[config.mk]
export PLATFORM = ihp-sg13g2
export DESIGN_NAME = pend_req_scheduler_flat
export DESIGN_NICKNAME = d
export VERILOG_FILES = /design/src/rtl/pend_req_scheduler_if.sv /design/src/rtl/pend_req_scheduler.sv /design/src/flat_wrapper.sv
export SDC_FILE = /design/constraint.sdc
export NUM_CORES = 1
export LEC_CHECK = 0
export ABC_AREA = 0
export ABC_CLOCK_PERIOD_IN_PS = 1050
export BUFFER_PORTS_ARGS = -buffer_cell sg13g2_buf_2
export CAP_MARGIN = 10
export CORE_AREA = 25 25 88 91
export CTS_CLUSTER_DIAMETER = 150
export CTS_CLUSTER_SIZE = 7
export DETAILED_ROUTE_END_ITERATION = 10
export DIE_AREA = 0 0 113 116
export SLEW_MARGIN = 20
export SYNTH_ARGS = -nofsm -noshare
export SYNTH_HDL_FRONTEND = slang
export SYNTH_SLANG_ARGS = --single-unit
[constraint.sdc]
create_clock -name clk -period 1.05 [get_ports clk]
set_input_delay 0.2625 -clock clk [delete_from_list [all_inputs] [get_ports clk]]
set_output_delay 0.2625 -clock clk [all_outputs]
set_load 0.05 [all_outputs]
[src/rtl/pend_req_scheduler_if.sv]
// Request/encoder/status bundle between the pending-request scheduler and its surroundings.
interface pend_req_scheduler_if;
  logic [3:0] req_in;
  logic       enc_w;
  logic       enc_y;
  logic [3:0] pend;
  logic       busy;
  logic [1:0] svc_idx;
  logic       done;
  logic       err;

  modport master (
    output req_in, enc_w, enc_y,
    input  pend, busy, svc_idx, done, err
  );

  modport slave (
    input  req_in, enc_w, enc_y,
    output pend, busy, svc_idx, done, err
  );
endinterface

[src/rtl/pend_req_scheduler.sv]
// Captures request rising edges as sticky pending bits, lets an external priority encoder
// pick one, services it for SVC_CYCLES clocks, then clears its pending bit.
module pend_req_scheduler #(
  parameter int unsigned SVC_CYCLES = 4,
  parameter int unsigned CNT_W      = 3
) (
  input  logic                  clk,
  input  logic                  rst,
  pend_req_scheduler_if.slave   bus
);

  typedef enum logic [1:0] {
    IDLE    = 2'd0,
    SERVICE = 2'd1,
    CLEAR   = 2'd2
  } state_e;

  state_e           state_q, state_d;
  logic [3:0]       pend_q, pend_d;
  logic [3:0]       req_prev_q;
  logic [3:0]       rise;
  logic [3:0]       clr_mask;
  logic [CNT_W-1:0] cnt_q, cnt_d;
  logic [1:0]       svc_idx_q, svc_idx_d;
  logic [1:0]       code;
  logic             err_q, err_d;

  assign rise = bus.req_in & ~req_prev_q;
  assign code = {bus.enc_w, bus.enc_y};

  always_comb begin
    state_d   = state_q;
    cnt_d     = cnt_q;
    svc_idx_d = svc_idx_q;
    err_d     = err_q;
    clr_mask  = '0;
    unique case (state_q)
      IDLE: begin
        if (pend_q != '0) begin
          if (pend_q[code]) begin
            svc_idx_d = code;
            cnt_d     = CNT_W'(SVC_CYCLES);
            state_d   = SERVICE;
          end else begin
            err_d = 1'b1;
          end
        end
      end
      SERVICE: begin
        cnt_d = cnt_q - 1'b1;
        if (cnt_q == CNT_W'(1)) begin
          state_d = CLEAR;
        end
      end
      CLEAR: begin
        clr_mask = 4'b0001 << svc_idx_q;
        state_d  = IDLE;
      end
      default: state_d = IDLE;
    endcase
    // A new rising edge on the bit being cleared re-arms it.
    pend_d = (pend_q & ~clr_mask) | rise;
  end

  always_ff @(posedge clk or posedge rst) begin
    if (rst) begin
      state_q    <= IDLE;
      pend_q     <= '0;
      req_prev_q <= '0;
      cnt_q      <= '0;
      svc_idx_q  <= '0;
      err_q      <= 1'b0;
    end else begin
      state_q    <= state_d;
      pend_q     <= pend_d;
      req_prev_q <= bus.req_in;
      cnt_q      <= cnt_d;
      svc_idx_q  <= svc_idx_d;
      err_q      <= err_d;
    end
  end

  assign bus.pend    = pend_q;
  assign bus.svc_idx = svc_idx_q;
  assign bus.err     = err_q;
  assign bus.busy    = (state_q != IDLE);
  assign bus.done    = (state_q == CLEAR);

endmodule

[src/flat_wrapper.sv]
// flat-port wrapper written by rule: the top's interface ports become plain ports
module pend_req_scheduler_flat 
#(
  parameter int unsigned SVC_CYCLES = 4,
  parameter int unsigned CNT_W      = 3
)
  (clk, rst, bus_req_in, bus_enc_w, bus_enc_y, bus_pend, bus_busy, bus_svc_idx, bus_done, bus_err);
  pend_req_scheduler_if bus_i ();
  input  logic clk;
  input  logic rst;
  input wire logic [$bits(bus_i.req_in)-1:0] bus_req_in;
  input wire logic [$bits(bus_i.enc_w)-1:0] bus_enc_w;
  input wire logic [$bits(bus_i.enc_y)-1:0] bus_enc_y;
  output wire logic [$bits(bus_i.pend)-1:0] bus_pend;
  output wire logic [$bits(bus_i.busy)-1:0] bus_busy;
  output wire logic [$bits(bus_i.svc_idx)-1:0] bus_svc_idx;
  output wire logic [$bits(bus_i.done)-1:0] bus_done;
  output wire logic [$bits(bus_i.err)-1:0] bus_err;
  assign bus_i.req_in = bus_req_in;
  assign bus_i.enc_w = bus_enc_w;
  assign bus_i.enc_y = bus_enc_y;
  assign bus_pend = bus_i.pend;
  assign bus_busy = bus_i.busy;
  assign bus_svc_idx = bus_i.svc_idx;
  assign bus_done = bus_i.done;
  assign bus_err = bus_i.err;
  pend_req_scheduler #(.SVC_CYCLES(SVC_CYCLES), .CNT_W(CNT_W)) u_core (.clk(clk), .rst(rst), .bus(bus_i));
endmodule
; Word level (Yosys, flattened, before mapping)
; Cells that the tools add are included.
[word_totals]
out_inout_bits = 9
regBits = 16
inputBits = 8
[op_classes]
n_eq_ne = 6
addsub = 1
muxes = 10
shift = 1
n_bitwise = 6
n_lt_le_gt_ge = 1
n_reduce_logical = 8
[ops]
columns = op, count
row1 = $reduce_and A3 Y1, 4
row2 = $and A4 B4 Y4, 2
row3 = $not A4 Y4, 2
row4 = $mux W2, 3
row5 = $mux W3, 2
row6 = $ne A2 B1 Y1 const B, 3
row7 = $pmux W3 S2, 1
row8 = $mux W4, 1
row9 = $or A4 B4 Y4, 1
row10 = $pmux W2 S2, 1
row11 = $reduce_bool A2 Y1, 2
row12 = $reduce_bool A4 Y1, 1
row13 = $shl A1 B2 Y4 const A, 1
row14 = $eq A3 B1 Y1 const B, 1
row15 = $lt A2 B3 Y1 const B, 1
row16 = $sub A3 B1 Y3 const B, 1
row17 = $bmux W1 S2, 1
row18 = $eq A2 B1 Y1 const B, 1
row19 = $eq A2 B2 Y1 const B, 1
row20 = $logic_not A2 Y1, 1
row21 = $mux W1, 1
row22 = $not A1 Y1, 1

; Depth between registers and ports, before layout
; Gate-level depths: netlist of the first run.
[depth]
depth_word = 5
mapped_depth = 4
depth_no_buf = 4

; Least setup slack after synthesis of the first run
; No wires, ideal clock.
[synth_path]
kind = register to register
from = register u_core.state_q[1]
to = register u_core.pend_q[2], in the netlist u_core.bus.pend[2]
n_path_buf = 0
arrival_time_ns = 0.924
path_slack_ns = 0.007
synth_period_minus_slack_ns = 1.043
path_stages_with_launch = 5
setup_ns = 0.119
path_cell_list = dfrbpq_1 nor2b_1 nand3b_1 a22oi_1 inv_1
[synth_via]
elab_chain_len = 5
[synth_rtl]
columns = item, line_no
row1 = "start, declared", pend_req_scheduler.sv:18  ; state_e state_q, state_d;
row2 = "start signal, assigned", pend_req_scheduler.sv:74  ; state_q <= state_d;
row3 = $eq A2 B2 Y1, n/a
row4 = named net bus_done, flat_wrapper.sv:17  ; output wire logic [$bits(bus_i.done)-1:0] bus_done;
row5 = $mux W4, pend_req_scheduler.sv:37  ; unique case (state_q)
row6 = $not A4 Y4, pend_req_scheduler.sv:62  ; pend_d = (pend_q & ~clr_mask) | rise;
row7 = $and A4 B4 Y4, pend_req_scheduler.sv:62
row8 = $or A4 B4 Y4, pend_req_scheduler.sv:62
row9 = named net u_core.pend_d[2], pend_req_scheduler.sv:19  ; logic [3:0] pend_q, pend_d;
row10 = "end signal, assigned", pend_req_scheduler.sv:75  ; pend_q <= pend_d;
row11 = "end, declared", pend_req_scheduler.sv:19
; The timed path passes the listed nets, and every way through them passes these cells.
; A chain may end at the register's enable or synchronous reset.

; Worst setup path in the final report of the first run
[layout_path]
from = register u_core.state_q[0]
to = output bus_busy
[layout_via]
elab_chain_len = 1
[layout_rtl]
columns = item, line_no
row1 = $reduce_bool A2 Y1, pend_req_scheduler.sv:86  ; assign bus.busy = (state_q != IDLE);
row2 = "end, declared", flat_wrapper.sv:15  ; output wire logic [$bits(bus_i.busy)-1:0] bus_busy;
; Every way passes these cells.

==> impl_metrics.py, run 1 <==
metrics = {
    "critical_path": {
        "crit_type": "reg -> out",
        "crit_chain": "nor2_2, inv_1, buf_4",
        "critical_path_arrival_ns": 0.68,
        "path_max_fanout": 7,
        "end_kind": "primary output",
        "critPathTopFamily": "flip-flops",
        "cp_slowest_cell": "dfrbpq_2",
        "cp-start-kind": "flop",
        "slowest_delay_ns": 0.24,
        "worst-path-buf-inv": 2,
        "crit_required_ns": 0.79,
    },
    "grt": {
        "grt_max_degree": 9,
        "track_usage_pct": 2.81,
        "antenna_found_initial": 0,
        "grt_pass1_vias": 583,
        "overflow": 0,
        "grt_pass1_wl_mm": 3.66,
    },
    "place": {
        "port_buffers": 16,
        "gp_congestion": 0.513,
        "dp.final_hpwl_mm": 1.90,
    },
    "yosys": {
        "netlist_area_sq_mm": 0.00126,
        "synthMuxAreaShare_pct": 6.17,
        "synth_cells": 67,
        "synth-xor-area-share_pct": 0,
        "synth_comb_area_leader": "simple AND/OR/NAND/NOR gates",
        "synth_top_cells_by_area": "dfrbpq_1 62%, inv_1 5.2%, o21ai_1 4.3%",
        "synthTopCellsByCount": "16 x dfrbpq_1, 12 x inv_1, 6 x o21ai_1",
        "synth_compound_area_share_pct": 11.9,
        "ys_ff_latch": 16,
        "synth-main-ff-cell": "dfrbpq_1",
        "yosys.area.top_type": "dfrbpq_1",
        "yosysTopAreaCellShare_pct": 62.0,
        "synth-simple-area-share_pct": 14.8,
        "syn_nets": 75,
        "ys_warn_count": 1,
        "postSynthAreaPerCell_sq_um": 18.9,
        "synth-seq-area-share_pct": 62.0,
        "yosysMostFrequentCell": "dfrbpq_1",
        "synth.distinct_cells": 17,
    },
    "cells_and_area": {
        "syn_to_final_growth_pct": 19.7,
        "drive_gt1_share_pct": 29.0,
        "antenna_cells": 0,
        "nNetsFinal": 103,
        "fillers": 269,
        "multi_input_area_sq_um": 423,
        "seq_area_sq_um": 787,
    },
    "outcome": {
        "outcome": "completed",
    },
    "cts": {
        "clock-sinks": 16,
        "htree_levels": 2,
        "numCtsBuffers": 5,
        "tritoncts": "built",
        "clk_pin_slew_worst_paths_ns": 0.05,
        "cts_buffer_depth": 2,
        "cts_root_buf": "buf_2",
        "clk_latency_ns": 0.19,
    },
    "routing": {
        "route.metal3.wl_mm": 1.29,
        "wl_metal2_mm": 1.03,
        "routed_via_density": 5.91,
        "wl_metal4_microns": 23,
        "drt_iter0_markers": 61,
        "first_pass_iters": 4,
        "ant_nets": 0,
        "drt-total-wl_mm": 2.34,
        "detailroute.via_count": 550,
        "drc": 0,
        "wl_per_cell_microns": 25.2,
    },
    "die": {
        "boundaryPins": 17,
        "start_util_pct": 31.5,
        "die_h_microns": 116,
        "die_area_sq_mm": 0.0131,
        "die_w_microns": 113,
        "rows": 17,
        "core_sq_mm": 0.00401,
        "tap_cells": 0,
    },
    "timing": {
        "fmax_mhz": 1060,
        "finalMaxSlewViolations": 0,
        "rsz0062_at_grt": "false",
        "min_period_over_period_pct": 89.5,
        "tightest_slew_ns": 0.229,
        "drv_fanout": 0,
        "maxSlewHeadroom_pct": 90.9,
        "hold_viol": 0,
        "fin_crit_ns": 0.940,
        "skew_ns": 0.00472,
        "timing.hold.ws_ns": 0.162,
        "setup_viol": 0,
        "fin_tns_setup_ns": 0,
    },
    "power_and_ir_drop": {
        "ir_drop_mv": 6.80,
        "power_leakage_nw": 161,
        "powerDensity_mw_per_mm2": 1130,
    },
    "flow_run": {
        "maxCapViolations": 0,
    },
    "min_path": {
        "hp-class": "in -> reg",
    },
}
## state kept, by name, indices dropped and copies added (netlist names)
name                flops
u_core.bus.svc_idx      2
u_core.cnt_q            3
u_core.state_q          2
u_core.req_prev_q       4
u_core.bus.pend         4
u_core.bus.err          1
## metal layers
metal / track usage (%) / vias to the layer above / share of wire [%]
Metal1: - / 293 / -
Metal2: 5.91 / 249 / 44
Metal3: 5.35 / 8 / 55
Metal4: 0 / 0 / 0.98
Metal5: 0 / - / 0
## timing repair
item / in CTS / in global routing
gates resized for setup: 3 / 3
hold buffers: 0 / 0
endpoints found under the setup margin: 1 / 2
setup buffers: 0 / 1
## stage by stage
stage               utilization, %  setup WS [ns]  instances  instance area [sq um]  power [mW]
floorplan                        -        0.00678         67                   1260        1.35
global placement              35.9         0.0477         87                   1440        1.47
detailed placement            35.9         0.0258         87                   1440        1.49
CTS                           37.4         0.0250         92                   1500        1.72
global route                  37.7         0.0358         93                   1510        1.80
finish                        37.7          0.110         93                   1510        1.71
## final cells by class
type	instances	area share [%]
inverter	12	4.32
clock buffer	5	3.00
multi-input combinational	39	27.9
sequential	16	52.0
timing repair buffer	21	12.7
## cell usage in the layout, fill, tap and decap left out
| cell type | instances |
|---|---|
| or2_1 | 1 |
| buf_4 | 2 |
| nand2b_1 | 2 |
| nor2_2 | 1 |
| dfrbpq_1 | 14 |
| nor2b_2 | 1 |
| mux4_1 | 1 |
| a22oi_1 | 4 |
| nor2b_1 | 2 |
| o21ai_1 | 6 |
| buf_1 | 5 |
| nand3_1 | 3 |
| a21oi_1 | 3 |
| nor2_1 | 1 |
| a21o_1 | 2 |
| dfrbpq_2 | 2 |
| inv_1 | 12 |
| nor4_1 | 2 |
| nand2_1 | 4 |
| mux2_2 | 2 |
| nor3_1 | 3 |
| buf_2 | 19 |
| nand3b_1 | 1 |
## worst paths after layout
check                                           from                    to  slack, ns  cells after the start
worst min-delay path                   bus_req_in[0]  u_core.req_prev_q[0]       0.16                      1
max in group asynchronous                        rst  u_core.req_prev_q[3]       0.49                      3
worst max register to register    u_core.bus.pend[2]       u_core.cnt_q[1]       0.17                      4
worst min register to register  u_core.req_prev_q[0]    u_core.bus.pend[0]       0.27                      1
min in group asynchronous                        rst    u_core.bus.pend[2]       0.53                      3
worst max-delay path               u_core.state_q[0]              bus_busy       0.11                      3
## worst reg2reg max path, delay by kind of cell, from the launching register on
kind	cells	stage delay, ns
AOI/OAI and AO/OA	2	0.29
muxes	1	0.22
DFF	1	0.22
buffers and inverters	1	0.04
## logic make-up after synthesis
kind of cell	after synthesis
DFF	16
AOI/OAI and AO/OA	15
and+or+nand+nor	21
muxes	3
buffers and inverters	12
## report_power, final
part	internal, mW	switching [mW]	total (mW)
clock	0.0939	0.129	0.223
combinational	0.169	0.238	0.407
sequential	0.978	0.106	1.08
total	1.24	0.473	1.71
Power figures use the tool's default switching activity.
==> inputs of run 2 (changes only) <==
==> constraint.sdc (replaced) <==
create_clock -name clk -period 1.05 [get_ports clk]
set_input_delay 0.105 -clock clk [delete_from_list [all_inputs] [get_ports clk]]
set_output_delay 0.105 -clock clk [all_outputs]
set_load 0.05 [all_outputs]
==> run 2 against run 1 <==
- design area grew 1.4%
- maximum frequency grew 0.36%
- wire length shrank 2.5%
- clock-buffer cell count is the same
- clock power is essentially flat
- non-clock buffer count grew 1
- combinational power shrank 2%
- die area is the same
- critical path depth shrank 1
- total power shrank 0.60%
==> impl_metrics.py, run 2 (synthesis results as in run 1) <==
metrics = {
    "critical_path": {
        "crit_type": "reg -> out",
        "ff2ff_setup_slack_ns": 0.16,
        "path_max_fanout": 5,
        "cp-start-kind": "flop",
        "critical_path_arrival_ns": 0.83,
        "end_kind": "primary output",
        "crit_required_ns": 0.94,
    },
    "cells_and_area": {
        "mostFrequentLayoutCell": "buf_2",
        "multi_input_area_sq_um": 415,
        "fillers": 259,
        "final_cells": 94,
        "syn_to_final_growth_pct": 21.4,
        "nNetsFinal": 104,
        "fin_util_pct": 38.3,
        "drive_gt1_share_pct": 24.5,
        "seq_area_sq_um": 784,
        "antenna_cells": 0,
        "final_cell_mix": "21 x buf_2, 16 x dfrbpq_1, 12 x inv_1, 6 x o21ai_1",
    },
    "timing": {
        "fin_crit_ns": 0.937,
        "finalMaxSlewViolations": 0,
        "fin_tns_setup_ns": 0,
        "min_period_over_period_pct": 89.2,
        "fmax_mhz": 1070,
        "setup_viol": 0,
        "rsz0062_at_grt": "false",
        "maxSlewHeadroom_pct": 91.5,
        "drv_fanout": 0,
        "skew_ns": 0.00475,
        "tightest_slew_ns": 0.214,
        "hold_viol": 0,
    },
    "die": {
        "die_h_microns": 116,
        "rows": 17,
        "die_area_sq_mm": 0.0131,
        "die_w_microns": 113,
        "core_sq_mm": 0.00401,
        "start_util_pct": 31.5,
        "boundaryPins": 17,
        "tap_cells": 0,
    },
    "power_and_ir_drop": {
        "p_clk_share_pct": 13.0,
        "pwr-share-seq_pct": 63.5,
        "comb_power_share_pct": 23.5,
        "power_leakage_nw": 161,
        "switchingPower_mw": 0.471,
        "powerDensity_mw_per_mm2": 1110,
        "internal_power_mw": 1.23,
        "switching_share_pct": 27.7,
        "ir_drop_mv": 4.88,
    },
    "routing": {
        "ant_nets": 0,
        "wl_per_cell_microns": 24.3,
        "drc": 0,
        "drt_iter0_markers": 43,
        "wl_metal2_microns": 923,
        "first_pass_iters": 4,
        "detailroute.via_count": 544,
        "wl_metal4_microns": 54,
        "drt-total-wl_mm": 2.28,
        "routed_via_density": 5.79,
        "route.metal3.wl_mm": 1.31,
    },
    "grt": {
        "track_usage_pct": 2.72,
        "grt_max_degree": 9,
        "grt_pass1_vias": 583,
        "grt_pass1_wl_mm": 3.66,
        "overflow": 0,
        "antenna_found_initial": 0,
    },
    "cts": {
        "cts_setup_buffers": 0,
        "numCtsBuffers": 5,
        "clk_latency_ns": 0.18,
        "cts_root_buf": "buf_2",
        "ctsHoldBuffers": 0,
        "cts_buffer_depth": 2,
        "clk_pin_slew_worst_paths_ns": 0.05,
        "clock-sinks": 16,
        "htree_levels": 2,
        "tritoncts": "built",
        "cts_resized": 0,
    },
    "min_path": {
        "hp-class": "in -> reg",
    },
    "flow_run": {
        "maxCapViolations": 0,
    },
    "outcome": {
        "outcome": "completed",
    },
    "place": {
        "place_inst": 85,
        "dp.final_hpwl_mm": 1.85,
        "port_buffers": 16,
        "gp_congestion": 0.513,
    },
}
[run 2: changes by cell type in the layout (fill, tap and decap cells not counted)]
cell / before / now
buf_1: 5 / 2
buf_2: 19 / 21
buf_4: 2 / 0
dfrbpq_1: 14 / 16
dfrbpq_2: 2 / 0
dlygate4sd3_1: 0 / 4
nor2_1: 1 / 2
nor2_2: 1 / 0
nor2b_1: 2 / 3
nor2b_2: 1 / 0
[run 2: path summary, 6_finish.rpt]
path,from,endpoint,cells past startpoint
worst max-delay path,u_core.state_q[1],bus_done,2
worst min-delay path,bus_enc_w,u_core.bus.svc_idx[1],3
worst max register to register,u_core.bus.pend[2],u_core.cnt_q[1],4
worst min register to register,u_core.req_prev_q[0],u_core.bus.pend[0],1
max in group asynchronous,rst,u_core.req_prev_q[3],3
min in group asynchronous,rst,u_core.bus.pend[0],2
[run 2: stage by stage]
step / power [mW] / worst slack [ns] / hold slack (ns) / instance area, sq um
final: 1.70 / 0.113 / 0.127 / 1530
after global routing: 1.79 / 0.0371 / 0.123 / 1530
after CTS: 1.70 / 0.107 / 0.00633 / 1470
after detailed placement: 1.48 / 0.165 / 0.204 / 1420
after global placement: 1.46 / 0.170 / 0.202 / 1420
after floorplan: 1.35 / 0.00678 / 0.137 / 1260
[run 2: worst max-delay path, cell delays in order (launching register included)]
cell and delay, ns:
dfrbpq_1 0.21, nor2b_1 0.23, buf_2 0.21
[run 2: area by class of cell]
type / count / share of cell area, %
multi-input combinational: 39 / 27.1
timing repair buffer: 22 / 14.7
inverter: 12 / 4.26
clock buffer: 5 / 2.96
sequential: 16 / 51.1
[run 2: layer usage]
layer	vias up	global-route usage [%]	part of all wire, %
Metal2	237	5.17	40
Metal5	-	0	0
Metal1	297	-	-
Metal3	10	5.60	57
Metal4	0	0	2.4
[run 2: power groups by stage]
stage	registers (mW)	clock network [mW]	logic (mW)
5_1_grt	1.10	0.254	0.438
2_1_floorplan	1.14	0	0.218
4_1_cts	1.08	0.227	0.396
3_5_place_dp	1.09	0	0.393
3_3_place_gp	1.08	0	0.384
6_report	1.08	0.222	0.400
==> inputs of run 3 (changes only) <==
Settings changed: RECOVER_POWER from default to 100.
==> run 3 against run 2 <==
- hold slack about the same
- combinational power decreased by 4%
- sequential power about the same
- critical endpoint unchanged
- clock skew decreased by 0.00052 ns
- first-iteration DRC count increased by 2.3%
- critical path depth unchanged
- final cell count unchanged
- largest power group unchanged
- design area decreased by 1.4%
- total power decreased by 0.92%
- register-to-register slack about the same
- utilization decreased by 0.54 points
- highest routed layer unchanged
==> impl_metrics.py, run 3 (synthesis results as in run 1) <==
metrics = {
    "outcome": {
        "outcome": "completed",
    },
    "cells_and_area": {
        "fillers": 262,
        "antenna_cells": 0,
        "mostFrequentLayoutCell": "dfrbpq_1",
        "drive_gt1_share_pct": 11.7,
        "nNetsFinal": 104,
        "seq_area_sq_um": 784,
        "syn_to_final_growth_pct": 19.7,
        "multi_input_area_sq_um": 415,
        "final_cell_mix": "16 x dfrbpq_1, 14 x buf_1, 12 x inv_1, 9 x buf_2, 6 x o21ai_1",
    },
    "routing": {
        "drc": 0,
        "route.metal3.wl_mm": 1.32,
        "routed_via_density": 5.80,
        "drt_iter0_markers": 44,
        "wl_metal2_microns": 925,
        "wl_metal4_microns": 53,
        "detailroute.via_count": 545,
        "drt-total-wl_mm": 2.30,
        "first_pass_iters": 4,
        "wl_per_cell_microns": 24.4,
        "ant_nets": 0,
    },
    "power_and_ir_drop": {
        "powerDensity_mw_per_mm2": 1120,
        "ir_drop_mv": 4.11,
        "power_leakage_nw": 161,
    },
    "die": {
        "die_area_sq_mm": 0.0131,
        "die_w_microns": 113,
        "tap_cells": 0,
        "start_util_pct": 31.5,
        "boundaryPins": 17,
        "rows": 17,
        "die_h_microns": 116,
        "core_sq_mm": 0.00401,
    },
    "cts": {
        "cts_root_buf": "buf_2",
        "clk_latency_ns": 0.18,
        "numCtsBuffers": 5,
        "clk_pin_slew_worst_paths_ns": 0.05,
        "clock-sinks": 16,
        "cts_buffer_depth": 2,
        "htree_levels": 2,
        "tritoncts": "built",
    },
    "timing": {
        "skew_ns": 0.00424,
        "hold_viol": 0,
        "fin_crit_ns": 0.936,
        "fin_tns_setup_ns": 0,
        "layout_setup_ws_ns": 0.114,
        "tightest_slew_ns": 0.237,
        "fmax_mhz": 1070,
        "finalMaxSlewViolations": 0,
        "rsz0062_at_grt": "false",
        "maxSlewHeadroom_pct": 90.6,
        "setup_viol": 0,
        "min_period_over_period_pct": 89.1,
        "drv_fanout": 0,
    },
    "critical_path": {
        "slowest_delay_ns": 0.23,
        "crit_type": "reg -> out",
        "reg2reg_depth": 4,
        "cp-start-kind": "flop",
        "worst-path-buf-inv": 1,
        "ff2ff_setup_slack_ns": 0.15,
        "critPathTopFamily": "simple AND/OR/NAND/NOR gates",
        "cp_slowest_cell": "nor2b_1",
        "crit_required_ns": 0.94,
        "worstReg2RegEnd": "u_core.cnt_q[1]",
        "r2r_start": "u_core.bus.pend[2]",
        "crit_chain": "nor2b_1, buf_2",
        "critical_path_arrival_ns": 0.83,
        "end_kind": "primary output",
        "path_max_fanout": 5,
    },
    "grt": {
        "overflow": 0,
        "grt_pass1_wl_mm": 3.66,
        "grt_pass1_vias": 583,
        "antenna_found_initial": 0,
        "grt_max_degree": 9,
        "track_usage_pct": 2.72,
    },
    "min_path": {
        "worstHoldEndpoint": "u_core.bus.svc_idx[1]",
        "hp-class": "in -> reg",
        "hold_start": "bus_enc_w",
        "holdPathStages": 3,
    },
    "place": {
        "dp.final_hpwl_mm": 1.85,
        "port_buffers": 16,
        "gp_congestion": 0.513,
        "place_ws_ns": 0.165,
    },
    "flow_run": {
        "maxCapViolations": 0,
    },
}
==> run 3: layout make-up <==
class,count,area share (%)
flip-flops and latches,16,51.8
inverters,12,4.32
multi-input cells,39,27.5
repair buffers,22,13.4
clock buffers,5,3.00
==> run 3: routing by layer <==
metal   part of all wire (%)  GRT usage (%)
Metal2                    40           5.17
Metal4                   2.3              0
Metal3                    57           5.60
Metal5                     0              0
==> run 3: repair_timing <==
action                    in CTS  in global routing
setup buffers                  0                  0
gates resized for setup        0                  0
hold buffers                   0                  4
hold endpoints to repair       0                  4
==> run 3: worst max path at each step <==
stage	startpoint	slack, ns	depth (start not counted)	endpoint
6_report	u_core.state_q[1]	0.11	2	bus_done
5_1_grt	u_core.state_q[1]	0.04	2	bus_done
4_1_cts	u_core.state_q[1]	0.11	2	bus_done
3_5_place_dp	bus_enc_y	0.16	5	u_core.cnt_q[1]
3_3_place_gp	bus_enc_y	0.17	5	u_core.cnt_q[1]
2_1_floorplan	u_core.state_q[1]	0.007	4	u_core.bus.pend[2]
==> run 3: worst reg2reg max path, stage delays in order (launching register included) <==
cell,delay [ns]
dfrbpq_1,0.22
mux4_1,0.22
o21ai_1,0.18
a22oi_1,0.12
inv_1,0.04
==> run 3: through the flow <==
| stage | total power, mW | instances | instance area [sq um] | hold slack [ns] | utilization, % |
|---|---|---|---|---|---|
| 2_1_floorplan | 1.35 | 67 | 1260 | 0.137 | - |
| 3_3_place_gp | 1.46 | 85 | 1420 | 0.202 | 35.5 |
| 3_5_place_dp | 1.48 | 85 | 1420 | 0.204 | 35.5 |
| 4_1_cts | 1.70 | 90 | 1470 | 0.00633 | 36.7 |
| 5_1_grt | 1.77 | 94 | 1510 | 0.123 | 37.7 |
| 6_report | 1.69 | 94 | 1510 | 0.127 | 37.7 |
==> run 3: report_power, final <==
part	switching [mW]	internal, mW
combinational	0.235	0.150
clock	0.129	0.0940
sequential	0.107	0.974
